`src/rtl/pc_gen_pkg.sv`:
```
// Shared CPU package for the PC generator: redirect priority codes and FSM states.
// Latency: n/a (constants, types and a helper only).
// Backpressure: n/a.
package pc_gen_pkg;

    // Redirect priority codes; a larger value means a higher priority.
    localparam logic [1:0] PRIO_BR   = 2'd0;
    localparam logic [1:0] PRIO_JR   = 2'd1;
    localparam logic [1:0] PRIO_ERET = 2'd2;
    localparam logic [1:0] PRIO_EXC  = 2'd3;

    // RUN: no redirect held. HOLD: a redirect is waiting for en.
    typedef enum logic {
        ST_RUN  = 1'b0,
        ST_HOLD = 1'b1
    } pc_state_e;

    // A new request displaces a held one when it is at least as urgent.
    function automatic logic prio_wins(input logic [1:0] new_code,
                                       input logic [1:0] held_code);
        return new_code >= held_code;
    endfunction

endpackage

```
`src/rtl/pc_gen_if.sv`:
```
// Request/response bundle between the fetch controller and the PC generator.
// Latency: n/a (wires only).
// Backpressure: en is the stall input; pend reports a redirect parked during a stall.
// Ports: en, br_*, jr_*, exc_req, eret_req, epc in; pc, pc_plus4, pend, addr_err out.
interface pc_gen_if #(
    parameter int WIDTH = 32
);
    logic             en;
    logic             br_valid;
    logic [WIDTH-1:0] br_target;
    logic             jr_valid;
    logic [WIDTH-1:0] jr_target;
    logic             exc_req;
    logic             eret_req;
    logic [WIDTH-1:0] epc;
    logic [WIDTH-1:0] pc;
    logic [WIDTH-1:0] pc_plus4;
    logic             pend;
    logic             addr_err;

    // Requester side.
    modport master (
        output en, br_valid, br_target, jr_valid, jr_target, exc_req, eret_req, epc,
        input  pc, pc_plus4, pend, addr_err
    );

    // PC generator side.
    modport slave (
        input  en, br_valid, br_target, jr_valid, jr_target, exc_req, eret_req, epc,
        output pc, pc_plus4, pend, addr_err
    );
endinterface

```
`src/rtl/pc_redirect_sel.sv`:
```
// Combinational priority selector: picks the most urgent of exc/eret/jr/br.
// Latency: 0 cycles (pure combinational).
// Backpressure: none; the caller decides whether the selection is applied or held.
// Ports: i_* request valids/targets in; o_vld, o_tgt, o_code (priority code) out.
module pc_redirect_sel
    import pc_gen_pkg::*;
#(
    parameter int              WIDTH  = 32,
    parameter logic [WIDTH-1:0] EXC_PC = 32'h0000_4180
) (
    input  logic             i_exc_req,
    input  logic             i_eret_req,
    input  logic [WIDTH-1:0] i_epc,
    input  logic             i_jr_valid,
    input  logic [WIDTH-1:0] i_jr_target,
    input  logic             i_br_valid,
    input  logic [WIDTH-1:0] i_br_target,
    output logic             o_vld,
    output logic [WIDTH-1:0] o_tgt,
    output logic [1:0]       o_code
);

    always_comb begin
        o_vld  = 1'b1;
        o_tgt  = '0;
        o_code = PRIO_BR;
        if (i_exc_req) begin
            o_tgt  = EXC_PC;
            o_code = PRIO_EXC;
        end else if (i_eret_req) begin
            o_tgt  = i_epc;
            o_code = PRIO_ERET;
        end else if (i_jr_valid) begin
            o_tgt  = i_jr_target;
            o_code = PRIO_JR;
        end else if (i_br_valid) begin
            o_tgt  = i_br_target;
            o_code = PRIO_BR;
        end else begin
            o_vld  = 1'b0;
        end
    end

endmodule

```
`src/rtl/pc_gen.sv`:
```
// Program counter generator with prioritised redirects that are held across stalls.
// Latency: redirect visible on pc one edge after it is sampled with en=1 (exc ignores en).
// Backpressure: en=0 stalls pc; the most urgent redirect is parked and pend is raised.
// Ports: clk, reset (async, active-high); bus = pc_gen_if.slave (requests in, pc/status out).
module pc_gen
    import pc_gen_pkg::*;
#(
    parameter int               WIDTH    = 32,
    parameter logic [WIDTH-1:0] RESET_PC = 32'h0000_3000,
    parameter logic [WIDTH-1:0] EXC_PC   = 32'h0000_4180
) (
    input  logic     clk,
    input  logic     reset,
    pc_gen_if.slave  bus
);

    pc_state_e        r_state;
    logic [WIDTH-1:0] r_pc;
    logic [WIDTH-1:0] r_hold_tgt;
    logic [1:0]       r_hold_code;

    pc_state_e        w_state_nxt;
    logic [WIDTH-1:0] w_pc_nxt;
    logic [WIDTH-1:0] w_hold_tgt_nxt;
    logic [1:0]       w_hold_code_nxt;
    logic [WIDTH-1:0] w_pc_plus4;

    logic             w_sel_vld;
    logic [WIDTH-1:0] w_sel_tgt;
    logic [1:0]       w_sel_code;
    logic             w_new_wins;

    // One selector serves both capture (RUN) and release/replace (HOLD).
    pc_redirect_sel #(
        .WIDTH  (WIDTH),
        .EXC_PC (EXC_PC)
    ) u_sel (
        .i_exc_req   (bus.exc_req),
        .i_eret_req  (bus.eret_req),
        .i_epc       (bus.epc),
        .i_jr_valid  (bus.jr_valid),
        .i_jr_target (bus.jr_target),
        .i_br_valid  (bus.br_valid),
        .i_br_target (bus.br_target),
        .o_vld       (w_sel_vld),
        .o_tgt       (w_sel_tgt),
        .o_code      (w_sel_code)
    );

    assign w_pc_plus4 = r_pc + WIDTH'(4);
    // Ties go to the new request so the most recent target of equal rank wins.
    assign w_new_wins = w_sel_vld && prio_wins(w_sel_code, r_hold_code);

    always_comb begin
        w_state_nxt     = r_state;
        w_pc_nxt        = r_pc;
        w_hold_tgt_nxt  = r_hold_tgt;
        w_hold_code_nxt = r_hold_code;
        if (bus.exc_req) begin
            // Exceptions cannot wait for a stall to clear; anything parked is stale.
            w_pc_nxt        = EXC_PC;
            w_state_nxt     = ST_RUN;
            w_hold_tgt_nxt  = '0;
            w_hold_code_nxt = PRIO_BR;
        end else begin
            unique case (r_state)
                ST_RUN: begin
                    if (bus.en) begin
                        w_pc_nxt = w_sel_vld ? w_sel_tgt : w_pc_plus4;
                    end else if (w_sel_vld) begin
                        w_hold_tgt_nxt  = w_sel_tgt;
                        w_hold_code_nxt = w_sel_code;
                        w_state_nxt     = ST_HOLD;
                    end
                end
                ST_HOLD: begin
                    if (bus.en) begin
                        // The held redirect replaces the sequential step entirely.
                        w_pc_nxt        = w_new_wins ? w_sel_tgt : r_hold_tgt;
                        w_state_nxt     = ST_RUN;
                        w_hold_tgt_nxt  = '0;
                        w_hold_code_nxt = PRIO_BR;
                    end else if (w_new_wins) begin
                        w_hold_tgt_nxt  = w_sel_tgt;
                        w_hold_code_nxt = w_sel_code;
                    end
                end
                default: w_state_nxt = ST_RUN;
            endcase
        end
    end

    always_ff @(posedge clk or posedge reset) begin
        if (reset) begin
            r_state <= ST_RUN;
        end else begin
            r_state <= w_state_nxt;
        end
    end

    always_ff @(posedge clk or posedge reset) begin
        if (reset) begin
            r_pc        <= RESET_PC;
            r_hold_tgt  <= '0;
            r_hold_code <= PRIO_BR;
        end else begin
            r_pc        <= w_pc_nxt;
            r_hold_tgt  <= w_hold_tgt_nxt;
            r_hold_code <= w_hold_code_nxt;
        end
    end

    assign bus.pc       = r_pc;
    assign bus.pc_plus4 = w_pc_plus4;
    assign bus.pend     = (r_state == ST_HOLD);
    assign bus.addr_err = |r_pc[1:0];

endmodule

```
`src/flat_wrapper.sv`:
```
// flat-port wrapper written by rule: the top's interface ports become plain ports
module pc_gen_flat import pc_gen_pkg::*;
#(
    parameter int               WIDTH    = 32,
    parameter logic [WIDTH-1:0] RESET_PC = 32'h0000_3000,
    parameter logic [WIDTH-1:0] EXC_PC   = 32'h0000_4180
)
  (clk, reset, bus_en, bus_br_valid, bus_br_target, bus_jr_valid, bus_jr_target, bus_exc_req, bus_eret_req, bus_epc, bus_pc, bus_pc_plus4, bus_pend, bus_addr_err);
  pc_gen_if #(.WIDTH(WIDTH)) bus_i ();
  input  logic clk;
  input  logic reset;
  input wire logic [$bits(bus_i.en)-1:0] bus_en;
  input wire logic [$bits(bus_i.br_valid)-1:0] bus_br_valid;
  input wire logic [$bits(bus_i.br_target)-1:0] bus_br_target;
  input wire logic [$bits(bus_i.jr_valid)-1:0] bus_jr_valid;
  input wire logic [$bits(bus_i.jr_target)-1:0] bus_jr_target;
  input wire logic [$bits(bus_i.exc_req)-1:0] bus_exc_req;
  input wire logic [$bits(bus_i.eret_req)-1:0] bus_eret_req;
  input wire logic [$bits(bus_i.epc)-1:0] bus_epc;
  output wire logic [$bits(bus_i.pc)-1:0] bus_pc;
  output wire logic [$bits(bus_i.pc_plus4)-1:0] bus_pc_plus4;
  output wire logic [$bits(bus_i.pend)-1:0] bus_pend;
  output wire logic [$bits(bus_i.addr_err)-1:0] bus_addr_err;
  assign bus_i.en = bus_en;
  assign bus_i.br_valid = bus_br_valid;
  assign bus_i.br_target = bus_br_target;
  assign bus_i.jr_valid = bus_jr_valid;
  assign bus_i.jr_target = bus_jr_target;
  assign bus_i.exc_req = bus_exc_req;
  assign bus_i.eret_req = bus_eret_req;
  assign bus_i.epc = bus_epc;
  assign bus_pc = bus_i.pc;
  assign bus_pc_plus4 = bus_i.pc_plus4;
  assign bus_pend = bus_i.pend;
  assign bus_addr_err = bus_i.addr_err;
  pc_gen #(.WIDTH(WIDTH), .RESET_PC(RESET_PC), .EXC_PC(EXC_PC)) u_core (.clk(clk), .reset(reset), .bus(bus_i));
endmodule
```
`config.mk`:
```
export PLATFORM = ihp-sg13g2
export DESIGN_NAME = pc_gen_flat
export DESIGN_NICKNAME = d
export VERILOG_FILES = /design/src/rtl/pc_gen_pkg.sv /design/src/rtl/pc_gen_if.sv /design/src/rtl/pc_redirect_sel.sv /design/src/rtl/pc_gen.sv /design/src/flat_wrapper.sv
export SDC_FILE = /design/constraint.sdc
export NUM_CORES = 1
export LEC_CHECK = 0
export BUFFER_PORTS_ARGS = -buffer_cell sg13g2_buf_2
export CORE_ASPECT_RATIO = 0.75
export CORE_UTILIZATION = 45
export DETAILED_ROUTE_END_ITERATION = 7
export GPL_TIMING_DRIVEN = 0
export PLACE_DENSITY = 0.79
export SYNTH_ARGS = -nofsm -noshare
export SYNTH_HDL_FRONTEND = slang
export SYNTH_SLANG_ARGS = --single-unit
```
`constraint.sdc`:
```
create_clock -name clk -period 1.8 [get_ports clk]
set_input_delay 0.18 -clock clk [delete_from_list [all_inputs] [get_ports clk]]
set_output_delay 0.18 -clock clk [all_outputs]
set_load 0.02 [all_outputs]
```
`ihp-sg13g2_excerpts/config.mk`:
```
# Excerpt of ihp-sg13g2/config.mk
# A value set with ?= is a default, which the design's own settings replace.
export DONT_USE_CELLS += \
sg13g2_lgcp_1 \
sg13g2_sighold \
sg13g2_slgcp_1 \
sg13g2_dfrbp_2
export IO_PLACER_V ?= Metal2
export IO_PLACER_H ?= Metal3
export CORE_MARGIN ?= 17.5
export PLACE_DENSITY ?= 0.65
export MIN_ROUTING_LAYER    ?= Metal2
export MAX_ROUTING_LAYER    ?= Metal5
```
`ihp-sg13g2_excerpts/tech.lef`:
```
# Excerpt of ihp-sg13g2/lef/sg13g2_tech.lef
LAYER Metal1
  TYPE ROUTING ;
  DIRECTION HORIZONTAL ;
  PITCH 0.42 ;
  WIDTH 0.16 ;
END Metal1
LAYER Metal2
  TYPE ROUTING ;
  DIRECTION VERTICAL ;
  PITCH 0.48 ;
  WIDTH 0.20 ;
END Metal2
LAYER Metal3
  TYPE ROUTING ;
  DIRECTION HORIZONTAL ;
  PITCH 0.42 ;
  WIDTH 0.20 ;
END Metal3
LAYER Metal4
  TYPE ROUTING ;
  DIRECTION VERTICAL ;
  PITCH 0.48 ;
  WIDTH 0.20 ;
END Metal4
LAYER Metal5
  TYPE ROUTING ;
  DIRECTION HORIZONTAL ;
  PITCH 0.42 ;
  WIDTH 0.20 ;
END Metal5
# Excerpt of ihp-sg13g2/lef/sg13g2_stdcell.lef
SITE CoreSite
  CLASS CORE ;
  SIZE 0.48 BY 3.78 ;
END CoreSite
```
`ihp-sg13g2_excerpts/setRC.tcl`:
```
# Excerpt of ihp-sg13g2/setRC.tcl
# Resistance in kohm and capacitance in pF, per um of wire. Final timing uses extracted values instead.
set_layer_rc -layer Metal2 -resistance 2.53519E-03 -capacitance 1.69121E-04
set_layer_rc -layer Metal3 -resistance 1.54329E-03 -capacitance 1.82832E-04
set_layer_rc -layer Metal4 -resistance 6.31424E-04 -capacitance 1.66454E-04
set_layer_rc -layer Metal5 -resistance 6.84051E-04 -capacitance 8.57431E-05
set_wire_rc -signal -resistance 2.07259E-03 -capacitance 1.73072E-04
set_wire_rc -clock -resistance 2.48603E-03 -capacitance 1.44812E-04
```
`ihp-sg13g2_excerpts/cells.lib`:
```
/* Parts of the Liberty data used for synthesis and timing (excerpt, values as in the source).
   Cells: for some kinds of gate, the type with the most instances after synthesis (run 1). Some
   cells of the worst setup path after layout (run 1) are included. Some of that path's arcs have
   their delay table, with only the index points near the path's slews and loads. Of an arc's
   conditions, only those that set its delay on the path are kept. The other tables are samples, cut
   to their first index points. Everything else is left out. */
/* ihp-sg13g2/lib/sg13g2_stdcell_typ_1p20V_25C.lib */
library (sg13g2_stdcell_typ_1p20V_25C) {
  delay_model : table_lookup;
  capacitive_load_unit (1,pf);
  leakage_power_unit : "1pW";
  time_unit : "1ns";
  voltage_unit : "1V";
  nom_temperature : 25;
  nom_voltage : 1.2;
  operating_conditions (sg13g2_stdcell_typ_1p20V_25C) {
    process : 1;
    temperature : 25;
    voltage : 1.2;
  }
  lu_table_template (TIMING_DELAY_7x7ds1) {
    variable_1 : input_net_transition;
    variable_2 : total_output_net_capacitance;
  }
  power_lut_template (passive_POWER_7x1ds1) {
    variable_1 : input_transition_time;
  }
  cell (sg13g2_a21oi_1) {
    area : 9.072;
    cell_leakage_power : 114.477;
    pin (Y) {
      direction : "output";
      function : "!((A1*A2)+B1)";
      max_capacitance : 0.3;
    }
    pin (A1) {
      direction : "input";
      capacitance : 0.00301392;
    }
    pin (A2) {
      direction : "input";
      capacitance : 0.00304949;
    }
    pin (B1) {
      direction : "input";
      capacitance : 0.00287829;
    }
  }
  cell (sg13g2_and3_2) {
    area : 12.7008;
    pin (X) {
      direction : "output";
      function : "(A*B*C)";
      max_capacitance : 0.6;
      timing () {
        related_pin : "C";
        timing_sense : positive_unate;
        timing_type : combinational;
        cell_rise (TIMING_DELAY_7x7ds1) {
          index_1 ("0.0186, 0.0966");
          index_2 ("0.001, 0.0468");
          values ( \
            "0.125011, 0.213921", \
            "0.155033, 0.24422" \
          );
        }
      }
    }
    pin (A) {
      direction : "input";
      capacitance : 0.00255446;
    }
    pin (B) {
      direction : "input";
      capacitance : 0.00252396;
    }
    pin (C) {
      direction : "input";
      capacitance : 0.00252784;
    }
  }
  cell (sg13g2_buf_8) {
    area : 23.5872;
    pin (X) {
      direction : "output";
      function : "A";
      max_capacitance : 2.4;
      timing () {
        related_pin : "A";
        timing_sense : positive_unate;
        timing_type : combinational;
        cell_rise (TIMING_DELAY_7x7ds1) {
          index_1 ("0.0186, 0.0966");
          index_2 ("0.001, 0.1872");
          values ( \
            "0.0558704, 0.128711", \
            "0.0936785, 0.167695" \
          );
        }
      }
    }
    pin (A) {
      direction : "input";
      capacitance : 0.00856578;
    }
  }
  cell (sg13g2_dfrbpq_1) {
    area : 48.9888;
    cell_leakage_power : 510.516;
    pin (Q) {
      direction : "output";
      function : "IQ";
      max_capacitance : 0.3;
    }
    pin (CLK) {
      direction : "input";
      capacitance : 0.00276968;
      internal_power () {
        rise_power (passive_POWER_7x1ds1) {
          index_1 ("0.0186, 0.0966, 0.174");
          values ( \
            "0.0110468, 0.0106605, 0.0106869" \
          );
        }
      }
    }
    pin (D) {
      direction : "input";
      capacitance : 0.00141962;
    }
    pin (RESET_B) {
      direction : "input";
      capacitance : 0.00508666;
    }
    ff (IQ,IQN) {
      clear : "RESET_B'";
      clocked_on : "CLK";
      next_state : "D";
    }
  }
  cell (sg13g2_nand2_1) {
    area : 7.2576;
    cell_leakage_power : 81.2456;
    pin (Y) {
      direction : "output";
      function : "!(A*B)";
      max_capacitance : 0.3;
    }
    pin (A) {
      direction : "input";
      capacitance : 0.00288593;
    }
    pin (B) {
      direction : "input";
      capacitance : 0.00297812;
    }
  }
  cell (sg13g2_nand3_1) {
    area : 9.072;
    pin (Y) {
      direction : "output";
      function : "!(A*B*C)";
      max_capacitance : 0.3;
      timing () {
        related_pin : "C";
        timing_sense : negative_unate;
        timing_type : combinational;
        cell_fall (TIMING_DELAY_7x7ds1) {
          index_1 ("0.0186, 0.0966, 0.174");
          index_2 ("0.001, 0.0234, 0.039");
          values ( \
            "0.0571511, 0.192513, 0.285443", \
            "0.0828929, 0.223763, 0.317191", \
            "0.099889, 0.250183, 0.344842" \
          );
        }
      }
    }
    pin (A) {
      direction : "input";
      capacitance : 0.00287977;
    }
    pin (B) {
      direction : "input";
      capacitance : 0.00300949;
    }
    pin (C) {
      direction : "input";
      capacitance : 0.00297917;
    }
  }
  cell (sg13g2_o21ai_1) {
    area : 9.072;
    cell_leakage_power : 126.64;
    pin (Y) {
      direction : "output";
      function : "!((A1+A2)*B1)";
      max_capacitance : 0.3;
    }
    pin (A1) {
      direction : "input";
      capacitance : 0.00337155;
    }
    pin (A2) {
      direction : "input";
      capacitance : 0.0033406;
    }
    pin (B1) {
      direction : "input";
      capacitance : 0.00320963;
    }
  }
  cell (sg13g2_xnor2_1) {
    area : 14.5152;
    pin (Y) {
      direction : "output";
      function : "!(A^B)";
      max_capacitance : 0.3;
      timing () {
        related_pin : "A";
        timing_sense : positive_unate;
        timing_type : combinational;
        when : "B";
        cell_rise (TIMING_DELAY_7x7ds1) {
          index_1 ("0.0186, 0.0966");
          index_2 ("0.001, 0.0234");
          values ( \
            "0.0729248, 0.140903", \
            "0.10391, 0.172873" \
          );
        }
      }
    }
    pin (A) {
      direction : "input";
      capacitance : 0.00562179;
    }
    pin (B) {
      direction : "input";
      capacitance : 0.00508831;
    }
  }
}
```
## Yosys cells after proc, flatten, opt, wreduce, memory -nomap -nowiden

Index checks and enable logic that the tools add are counted.

- Register bits after elaboration: 67
- Bits of input ports: 103
- Output and inout bits: 66

- Order comparisons: 1
- Add/subtract/negate cells: 1
- Muxes and demuxes: 32
- Bitwise gates (word level): 1
- Eq/ne operators: 5
- Reduce and logical (&&, ||, !) cells: 5

Operators by type and width:

| cell | count |
|---|---|
| 32-bit two-way mux | 12 |
| 32-bit case mux with 2 select lines | 2 |
| 32-bit by 3-bit adder with 32-bit output, second input constant | 1 |
| 2-bit two-way mux | 7 |
| 1-bit two-way mux | 9 |
| 3-bit != test, second input constant | 3 |
| 4-bit != test, second input constant | 1 |
| 2-bit case mux with 2 select lines | 1 |
| 2-bit AND reduction | 2 |
| 3-bit by 2-bit != test with 1-bit output, second input constant | 1 |
| 3-bit AND reduction | 1 |
| 2-bit >= comparator | 1 |
| 1-bit case mux with 2 select lines | 1 |
| 2-bit OR reduction | 1 |
| 1-bit logical AND | 1 |
| 1-bit NOT | 1 |

## Logic depth before layout (Yosys ltp)

Gate-level depths: netlist (run 1).

- Depth in word-level cells: 9
- Depth in mapped cells: 13
- Gate-level depth less buffers: 7

## By module

Synthesis (run 1) repeated with hierarchy kept, for this count alone.

- Cells, all modules: 668
- Area, all modules: 9225.5 µm²

By module, submodules not included:

| module | cells an instance | sequential area each (µm²) | area each (µm²) | times used |
|---|---|---|---|---|
| pc_gen | 549 | 3282.2 | 7828.4 | 1 |
| pc_redirect_sel | 119 | 0.0 | 1397.1 | 1 |

## Least setup slack after synthesis (run 1)

OpenSTA, ideal clock, no wires.

- Path kind: register to output
- From: register u_core.r_pc[2], in the netlist u_core.bus.pc[2]
- To: output bus_pc_plus4[31]
- Stages on the path, launching flop included: 8
- Required time: 1.620 ns
- Data arrival time: 1.294 ns
- Path buffers: 2
- Slack: 0.326 ns
- Cell sequence: dfrbpq_1 -> buf_4 -> and3_1 -> buf_2 -> nand3_1 -> nor4_2 -> and3_1 -> xnor2_1

- Cells in the longest elaborated chain, start to end: 1

Ends and longest elaborated chain:

| item | RTL line | source |
|---|---|---|
| from (decl) | pc_gen.sv:18 | `logic [WIDTH-1:0] r_pc;` |
| from (signal assigned) | pc_gen.sv:107 | `r_pc <= w_pc_nxt;` |
| 32-bit by 3-bit adder with 32-bit output | pc_gen.sv:50 | `assign w_pc_plus4 = r_pc + WIDTH'(4);` |
| to (decl) | flat_wrapper.sv:21 | `output wire logic [$bits(bus_i.pc_plus4)-1:0] bus_pc_plus4;` |

Every way passes these cells.

## Worst setup path in the final report (run 1)

- From: register u_core.r_pc[14], in the netlist u_core.bus.pc[14]
- To: output bus_pc_plus4[31]

The elaborated chain is that of the path after synthesis.

## The excerpt's cells in the synthesized netlist (run 1)

Instances and area:

| cell type | count | total area (µm²) |
|---|---|---|
| dfrbpq_1 | 67 | 3282.2 |
| o21ai_1 | 67 | 607.8 |
| nand2_1 | 61 | 442.7 |
| a21oi_1 | 54 | 489.9 |
| nand3_1 | 25 | 226.8 |
| xnor2_1 | 16 | 232.2 |
| buf_8 | 13 | 306.6 |
| types not in the excerpt (30) | 309 | 3232.0 |
| total | 612 | 8820.4 |

## Slew, load and delay along the final worst setup path (run 1)

Loads are pin plus wire capacitance. Wire resistance can move a delay away from a plain table lookup.

- Path kind: register to output
- Launch clock arrival: 0.2984 ns

Arcs:

| cell type | pins | edge in and out | input wire delay (ns) | slew at the input (ns) | fanout | load (pF) | arc delay (ns) | arrival at the output (ns) |
|---|---|---|---|---|---|---|---|---|
| dfrbpq_2 | CLK to Q | rise to rise | 0.0000 | 0.0269 | 2 | 0.0141 | 0.1919 | 0.4903 |
| buf_8 | A to X | rise to rise | 0.0001 | 0.0419 | 5 | 0.0220 | 0.0754 | 0.5658 |
| and4_1 | C to X | rise to rise | 0.0002 | 0.0251 | 2 | 0.0084 | 0.1656 | 0.7317 |
| nand3_1 | C to Y | rise to fall | 0.0001 | 0.0575 | 2 | 0.0190 | 0.1807 | 0.9124 |
| nor4_2 | C to Y | fall to rise | 0.0003 | 0.1883 | 1 | 0.0075 | 0.1743 | 1.0870 |
| buf_2 | A to X | rise to rise | 0.0001 | 0.1383 | 5 | 0.0243 | 0.1429 | 1.2299 |
| and3_2 | C to X | rise to rise | 0.0006 | 0.0621 | 3 | 0.0211 | 0.1806 | 1.4112 |
| xnor2_1 | A to Y | rise to rise | 0.0003 | 0.0684 | 1 | 0.0062 | 0.1087 | 1.5201 |
| buf_2 | A to X | rise to rise | 0.0001 | 0.0834 | 1 | 0.0240 | 0.1226 | 1.6428 |

- Data arrival time: 1.6433 ns
- Required time: 1.6200 ns
- Slack: -0.0233 ns

==> results of run 1 <==
## through the flow
step	power [mW]	hold slack, ps	instances	cell area (um^2)	setup TNS, ps
3_5_place_dp	2.89	277	826	10700	-4170
3_3_place_gp	2.84	273	776	10300	-17710
6_report	4.84	173	901	11900	-32.6
5_1_grt	4.98	133	901	11900	-547
2_1_floorplan	2.58	263	612	8820	0
4_1_cts	4.82	166	868	11600	-33.8
## power groups by stage
stage          clock [mW]  combinational [mW]  sequential, mW
2_1_floorplan           0               0.365            2.21
3_3_place_gp            0               0.647            2.20
3_5_place_dp            0               0.695            2.19
4_1_cts              1.93               0.706            2.18
5_1_grt              2.01               0.767            2.20
6_report             1.93               0.713            2.20
## registers in the layout, indices dropped and copies added (netlist names)
name	flops
u_core.r_hold_tgt	32
u_core.bus.pc	32
u_core.bus.pend	1
u_core.r_hold_code	2
## final cells by class
type,instances,area share
buffer,60,0.0572
clock buffer,17,0.0630
clock inverter,13,0.00595
inverter,26,0.0125
multi-input combinational,450,0.390
sequential,67,0.279
timing repair buffer,268,0.192
## layer usage
layer,vias up,GRT usage
Metal3,437,0.218
Metal4,17,0.00964
Metal2,2770,0.290
Metal1,2813,-
Metal5,-,0
## cells by family (layout without fill, tap and decap cells)
group	Yosys count	in the layout	share of synthesized area
AOI/OAI and AO/OA	206	206	0.246
DFF	67	67	0.372
buffers and inverters	95	384	0.107
and+or+nand+nor	208	208	0.212
muxes	8	8	0.0165
xor gates and xnor gates	28	28	0.0461
## placed cells by master, fill, tap and decap left out, types with 3 or more instances in the layout
| master | instances |
|---|---|
| a21o_1 | 23 |
| a21oi_1 | 52 |
| a221oi_1 | 29 |
| a22oi_1 | 33 |
| and2_1 | 11 |
| and4_1 | 4 |
| buf_1 | 127 |
| buf_16 | 16 |
| buf_2 | 180 |
| buf_4 | 9 |
| buf_8 | 13 |
| dfrbpq_1 | 49 |
| dfrbpq_2 | 18 |
| inv_1 | 37 |
| mux2_1 | 8 |
| nand2_1 | 60 |
| nand2b_1 | 5 |
| nand3_1 | 25 |
| nand3b_1 | 4 |
| nand4_1 | 9 |
| nor2_1 | 39 |
| nor3_1 | 21 |
| nor3_2 | 3 |
| nor4_1 | 4 |
| nor4_2 | 5 |
| o21ai_1 | 67 |
| or3_1 | 4 |
| xnor2_1 | 16 |
| xor2_1 | 12 |
## worst reg2reg max path: stages, from the launching register on
cell and delay, ps:
dfrbpq_1 260, or3_1 130, buf_4 110, nand3_1 100, buf_4 120, inv_2 40
buf_2 140, a21o_1 140, buf_2 100, buf_8 80, buf_1 190, nand2_1 100
o21ai_1 50
## repair_timing
item,in CTS,in global routing
gates resized for setup,12,30
setup buffers,12,42
pin swaps,9,14
setup endpoints to repair,22,50
## final timing paths
path,start,endpoint,slack (ps),cells past startpoint
setup / recovery,u_core.bus.pc[14],bus_pc_plus4[31],-20,8
hold / removal,bus_en,u_core.bus.pc[17],170,4
setup reg to reg,u_core.bus.pend,u_core.r_hold_tgt[9],100,12
hold reg to reg,u_core.r_hold_tgt[4],u_core.r_hold_tgt[4],290,2
max in group asynchronous,reset,u_core.bus.pc[4],820,5
min in group asynchronous,reset,u_core.r_hold_tgt[9],310,3
==> results.md, run 1 <==
- Outcome: complete, but fails checks
- Failing checks: fanout limit, setup timing
- Leading area contributor after synthesis: dfrbpq_1
- Worst-path clk slew: 30 ps
- Largest net degree at the start of global routing: 17
- Cell Pwr Density: 407 mW/mm^2
- Post-synthesis cell type count: 37
- Final count of negative-setup-slack endpoints: 2
- TritonCTS clock tree: built
- Setup Skew: 16.1 ps
- Die X: 197 um
- Worst Path Buf+Inv: 3
- Net Switching: 1.06 mW
- Pre-Repair DR Iteration Count: 5
- Multi-input gate area: 0.00464 mm^2
- Hold Fails Final Rpt: 0
- Combinational power share: 0.147
- CTS max path bufs: 2
- Clock sinks: 67
- CP max stage cell: dfrbpq_2
- Fin nets: 993
- # DRC: 0
- Filler cell count in the final layout: 988
- Synth warnings: 1
- Synth area leaders: dfrbpq_1, o21ai_1, a21oi_1
- Slew headroom: 0.877
- Drt via density: 6.70
- Commonest cells post-synth: dfrbpq_1, o21ai_1, nand2_1
- Sequential area share after synthesis: 0.372
- Sw frac: 0.219
- Metal4 WL: 2640 um
- H-tree level count: 4
- Cell Area, Synth: 0.00882 mm^2
- Routability cong.: 0.592
- Core area: 0.0189 mm^2
- Top-Level Pins: 169
- Cells after Synth: 612
- CP delay by family, top: simple AND/OR/NAND/NOR gates
- Fmax: 548 MHz
- Via count: 6037
- Setup slack at placement: -221 ps
- Highest metal used: Metal5
- Root Driver: buf_8
- Data arrival, critical path: 1640 ps
- Syn nets: 715
- Metal3 WL: 14200 um
- Synth-to-layout area growth: 34.8%
- Synthesized area per cell: 14.4 um^2
- Initial Util: 0.467
- Clock Power Share: 0.399
- Slowest Stage Delay on Critical Path: 190 ps
- Largest vdd supply drop: 11.9 mV
- Mean routed wirelength per cell: 33.1 um
- Critical-path cell list: buf_8 -> and4_1 -> nand3_1 -> nor4_2 -> buf_2 -> and3_2 -> xnor2_1 -> buf_2
- Leakage: 522 nW
- CP max FO: 5
- Buffers on Ports: 164
- Slew Limit Fails: 0
- Min cycle time layout: 1820 ps
- Yosys top cell area share: 0.372
- Worst min path class: in -> reg
- CP dominant cell by count: buf_2
- Reg power frac: 0.454
- Element type at the critical path start: flip-flop
- Max-Cap Viols: 0
- Die Y: 156 um
- Critical Path RT: 1620 ps
- Num CTS Buffers: 17
- # rows: 31
- Max-fanout violation count: 1
- Total gr overflow: 0
- RSZ-0062 raised after global routing: yes
- DP Wirelength: 23500 um
- Well Taps: 0
- Layout cell share with drive strength beyond 1: 0.284
- Wl on Metal2: 12800 um
- Post-DRT Antenna Nets: 0
- Critical path capture point type: primary output
- Routed WL: 29800 um
- First-pass GRT wire length: 43500 um
- Fin crit share: 1.01
- Number of global-route vias before repair: 5935
- Total Routing Usage GR: 0.127
- Cts hold-fix bufs: 0
- Crit path kind: reg -> out
- # diodes: 0
- Worst-margin pin slew: 309 ps
- Die ar.: 0.0307 mm^2
- Initial detailed-routing violation count: 561
- Initial antenna violation count: 0
- Worst skew pair latency: 300 ps
- Ys flop type: dfrbpq_1
- Layout Utilization: 0.629
- Seq. cell area: 0.00331 mm^2
- Synthesis-stage register bit count: 67
- Post-route setup slack: -23.3 ps
- Pint: 3.78 mW
No activity file was read; power rests on OpenSTA's default activity.
==> run 2: changes to the inputs <==
Settings changed: PLACE_DENSITY 0.79 to 0.78, SYNTH_HIERARCHICAL from default to 1.
==> results.md, run 2 <==
- Outcome: complete, but fails checks
- Failing checks: fanout limit, setup timing
- Fmax: 530 MHz
- Pre-Repair DR Iteration Count: 5
- Number of global-route vias before repair: 6252
- Worst-margin pin slew: 416 ps
- Element type at the critical path start: flip-flop
- Setup Skew: 5.73 ps
- Num CTS Buffers: 17
- Layout cell share with drive strength beyond 1: 0.263
- Post-place instance area: 0.0111 mm^2
- Critical path capture point type: primary output
- Clock sinks: 67
- Pwr Total: 4.75 mW
- Mean routed wirelength per cell: 30.4 um
- Post-synthesis cell type count: 38
- Worst min path class: in -> reg
- Yosys top cell area share: 0.356
- Die ar.: 0.0319 mm^2
- Initial detailed-routing violation count: 527
- Commonest non-fill, non-tap cell in the layout: buf_2
- Leakage: 550 nW
- # DRC: 0
- Routed WL: 29500 um
- Synth-to-layout area growth: 35.3%
- Count leader, synth: nand2_1
- Crit path kind: reg -> out
- Min cycle time layout: 1890 ps
- Cell Pwr Density: 380 mW/mm^2
- Fin crit share: 1.05
- Filler cell count in the final layout: 1075
- CTS max path bufs: 2
- # rows: 32
- First-pass GRT wire length: 43100 um
- Total gr overflow: 0
- Data arrival, critical path: 1710 ps
- Final cell count without fillers: 969
- Commonest non-fill, non-tap cells in the layout: buf_2, buf_1, o21ai_1
- Leading area contributor after synthesis: dfrbpq_1
- Initial Util: 0.463
- Largest net degree at the start of global routing: 17
- Well Taps: 0
- Pint: 3.74 mW
- Placed cell count: 888
- Worst-path clk slew: 30 ps
- Slew headroom: 0.834
- Most Crowded Layer GR: Metal2
- RSZ-0062 raised after global routing: yes
- Worst skew pair latency: 300 ps
- CP max FO: 4
- Net Switching: 1.01 mW
- Cells after Synth: 668
- Die Y: 159 um
- Post-route setup slack: -88.0 ps
- Initial antenna violation count: 0
- Hold Fails Final Rpt: 0
- GR Util Metal4: 0.00203
- Via count: 6175
- GRT Metal2 Usage: 0.236
- Slew Limit Fails: 0
- Post-DRT Antenna Nets: 0
- TritonCTS clock tree: built
- Cell Area, Synth: 0.00923 mm^2
- Cts hold-fix bufs: 0
- Buffers on Ports: 164
- Synthesis-stage register bit count: 67
- Drt via density: 6.37
- # diodes: 0
- Setup slack at placement: -417 ps
- Final count of negative-setup-slack endpoints: 5
- Synthesized area per cell: 13.8 um^2
- Max-Cap Viols: 0
- Design area: 0.0125 mm^2
- Ys flop type: dfrbpq_1
- Root Driver: buf_8
- Sw frac: 0.212
- Reg power frac: 0.452
- GR Util Metal3: 0.234
- Largest vdd supply drop: 33.6 mV
- Syn nets: 771
- Fin nets: 1061
- Sequential area share after synthesis: 0.356
- Total Routing Usage GR: 0.119
- Synth warnings: 5
- Max-fanout violation count: 1
- Die X: 200 um
- DP Wirelength: 23000 um
- H-tree level count: 4
- Top-Level Pins: 169
- Synth area leaders: dfrbpq_1, o21ai_1, a221oi_1
- Combinational power share: 0.140
- Commonest cells post-synth: nand2_1, o21ai_1, dfrbpq_1
- Critical Path RT: 1620 ps
- Core area: 0.0199 mm^2
- Clock Power Share: 0.408
- Routability cong.: 0.613
[run 2: cell types whose count changed after synthesis, moves of 6 or more]
| cell | previous run | this run |
|---|---|---|
| inv_1 | 24 | 50 |
| nand2_1 | 61 | 85 |
| a221oi_1 | 29 | 44 |
| xnor2_1 | 16 | 22 |
| a22oi_1 | 33 | 19 |
| o21ai_1 | 67 | 82 |
| nor2_1 | 39 | 29 |
| a21o_1 | 23 | 8 |
| nor2b_1 | 3 | 34 |
| nor3_1 | 23 | 40 |
| a21oi_1 | 54 | 25 |
[run 2: power groups by stage]
| stage | Combinational, mW | Clock, mW | Sequential [mW] |
|---|---|---|---|
| finish | 0.665 | 1.94 | 2.15 |
| global route | 0.718 | 2.01 | 2.15 |
| CTS | 0.644 | 1.93 | 2.14 |
| detailed placement | 0.637 | 0 | 2.15 |
| global placement | 0.597 | 0 | 2.16 |
| floorplan | 0.349 | 0 | 2.17 |
[run 2: worst max-delay path, stage by stage (launching register included)]
cell and delay, ps:
dfrbpq_1 210, nand4_1 160, buf_2 130, nor4_2 150
and4_1 210, buf_8 90, buf_16 60, nand4_1 140
xnor2_1 140, buf_2 110
[run 2: metrics by stage]
stage / setup TNS, ps / utilization / hold WS, ps
2_1_floorplan: 0 / - / 260
3_3_place_gp: -17050 / 0.538 / 271
3_5_place_dp: -14310 / 0.558 / 276
4_1_cts: -30.5 / 0.611 / 163
5_1_grt: -756 / 0.627 / 192
6_report: -172 / 0.627 / 182
[run 2: metal layers]
layer,routed length (um),vias to the layer above
Metal4,1420,12
Metal2,11900,2913
Metal1,-,2984
Metal3,16000,266
Metal5,196,-
[run 2: path summary, 6_finish.rpt]
path,startpoint,to,slack [ps],cells after the start
max,u_core/bus.pc[21],bus_pc_plus4[31],-90,9
min,bus_epc[29],u_core/r_hold_tgt[29],180,5
max reg2reg,u_core/bus.pc[21],u_core/bus.pc[31],-10,14
min reg2reg,u_core/r_hold_tgt[16],u_core/r_hold_tgt[16],280,2
max in group asynchronous,reset,u_core/r_hold_tgt[9],1060,4
min in group asynchronous,reset,u_core/r_hold_tgt[21],390,3
[run 2: logic make-up after synthesis]
logic type      after synthesis  synth area share
xor+xnor                     29            0.0456
flops                        67             0.356
mux                          12            0.0236
compound gates              182             0.214
buf+inv                     117             0.114
simple gates                261             0.247
[run 2: final cells by class]
class | instances | area, um^2 | area share
plain buffers | 61 | 742 | 0.0595
clock buffers | 17 | 749 | 0.0600
clock inverters | 13 | 70.8 | 0.00567
inverters | 51 | 279 | 0.0224
multi-input cells | 484 | 4940 | 0.396
flip-flops and latches | 67 | 3300 | 0.264
repair buffers | 276 | 2400 | 0.192
[run 2: timing repair]
item | 4_1_cts | 5_1_grt
hold endpoints to repair | 0 | 0
setup endpoints to repair | 40 | 46
gates resized for setup | 18 | 24
cloned | 0 | 0
setup buffers | 21 | 36
pin swaps | 12 | 20
==> run 3: changes to the inputs <==
Settings changed: BUFFER_PORTS_ARGS -buffer_cell sg13g2_buf_2 to -buffer_cell sg13g2_buf_4.
==> results.md, run 3 (synthesis gave the netlist of run 2 again) <==
- Worst-path clk slew: 30 ps
- Via count: 6477
- RSZ-0062 raised after global routing: yes
- Synth-to-layout area growth: 46.4%
- Pwr Total: 4.84 mW
- Pre-Repair DR Iteration Count: 5
- Net Switching: 1.02 mW
- Commonest non-fill, non-tap cell in the layout: buf_4
- Leakage: 521 nW
- Slew Limit Fails: 0
- CTS max path bufs: 2
- Critical path capture point type: primary output
- Reg power frac: 0.443
- Buffers on Ports: 164
- First-pass GRT wire length: 45100 um
- Well Taps: 0
- Num CTS Buffers: 17
- Die Y: 159 um
- Core area: 0.0199 mm^2
- Combinational power share: 0.160
- Drt via density: 6.49
- # rows: 32
- Fmax: 515 MHz
- # diodes: 0
- Design area: 0.0135 mm^2
- Clock Power Share: 0.398
- Top-Level Pins: 169
- Min cycle time layout: 1940 ps
- Initial detailed-routing violation count: 736
- Worst min path class: in -> reg
- Max-fanout violation count: 1
- Die ar.: 0.0319 mm^2
- Initial antenna violation count: 0
- Hold Fails Final Rpt: 0
- Initial Util: 0.463
- Largest vdd supply drop: 14.4 mV
- Metal3 WL: 16100 um
- Largest net degree at the start of global routing: 17
- Max-Cap Viols: 0
- Element type at the critical path start: flip-flop
- CP max FO: 6
- Sw frac: 0.210
- Worst skew pair latency: 300 ps
- H-tree level count: 4
- Cts hold-fix bufs: 0
- Post-place instance area: 0.0120 mm^2
- Commonest non-fill, non-tap cells in the layout: buf_4, buf_1, o21ai_1
- Setup_tns: -559 ps
- Routability cong.: 0.635
- Post-route setup slack: -142 ps
- Routed WL: 31500 um
- Wl on Metal2: 12900 um
- Pint: 3.83 mW
- Fin nets: 1090
- Failing checks: fanout limit, setup timing
- Layout cell share with drive strength beyond 1: 0.256
- TritonCTS clock tree: built
- Worst-margin pin slew: 360 ps
- Clock sinks: 67
- Critical Path RT: 1620 ps
- Root Driver: buf_8
- DP Wirelength: 24600 um
- Die X: 200 um
- Outcome: complete, but fails checks
- Final count of negative-setup-slack endpoints: 10
- Total gr overflow: 0
- Slew headroom: 0.856
- Total Routing Usage GR: 0.125
- Cell Pwr Density: 359 mW/mm^2
- Fin crit share: 1.08
- Data arrival, critical path: 1760 ps
- Setup Skew: 8.44 ps
- # DRC: 0
- Metal4 WL: 2440 um
- Number of global-route vias before repair: 6193
- Crit path kind: reg -> out
- Mean routed wirelength per cell: 31.6 um
- Post-DRT Antenna Nets: 0
[run 3: worst max-delay path, stage by stage (launching register included)]
cell	delay [ps]
dfrbpq_2	210
nand4_1	200
buf_2	150
nor4_2	190
and4_2	260
buf_8	90
buf_1	60
nand3_1	90
xnor2_1	100
buf_4	120
[run 3: stage by stage]
step / setup WS [ps] / hold WS [ps] / instances / util
final: -142 / 174 / 998 / 0.678
after CTS: -57.3 / 164 / 934 / 0.653
after global placement: -259 / 273 / 832 / 0.583
after global routing: -193 / 203 / 998 / 0.678
after floorplan: 241 / 260 / 668 / -
after detailed placement: -444 / 278 / 889 / 0.604
[run 3: cell type report]
cell class	count	area [um^2]
Clock buffer	17	749
Buffer	60	688
Inverter	51	279
Multi-Input combinational cell	484	4930
Clock inverter	13	70.8
Fill cell	952	6410
Sequential cell	67	3300
Timing Repair Buffer	306	3480
[run 3: power by group through the flow]
stage          Combinational (mW)  Clock (mW)  Sequential (mW)
4_1_cts                     0.728        1.93             2.14
3_3_place_gp                0.672           0             2.16
2_1_floorplan               0.349           0             2.17
6_report                    0.773        1.93             2.14
5_1_grt                     0.827        2.00             2.15
3_5_place_dp                0.723           0             2.16
[run 3: what timing repair did]
| item | in CTS | in global routing |
|---|---|---|
| pin swaps | 13 | 17 |
| resized for setup | 20 | 22 |
| setup endpoints to repair | 42 | 53 |
| setup buffers | 18 | 68 |
[run 3: path summary, 6_finish.rpt]
path                                             from                     to  slack [ps]  cells past startpoint
worst max-delay path                u_core/bus.pc[18]       bus_pc_plus4[30]        -140                      9
worst min-delay path                      bus_exc_req      u_core/bus.pc[23]         170                      4
worst max register to register      u_core/bus.pc[18]      u_core/bus.pc[27]          70                     10
worst min register to register  u_core/r_hold_tgt[17]  u_core/r_hold_tgt[17]         290                      2
max in group asynchronous                       reset   u_core/r_hold_tgt[3]         910                      6
min in group asynchronous                       reset  u_core/r_hold_tgt[22]         390                      4
[run 3: metal layers]
metal | GRT usage | share of wire | vias to the layer above
Metal5 | 0 | 0.0037 | -
Metal4 | 0.00597 | 0.077 | 15
Metal3 | 0.233 | 0.51 | 409
Metal2 | 0.261 | 0.41 | 3006
Metal1 | - | - | 3047
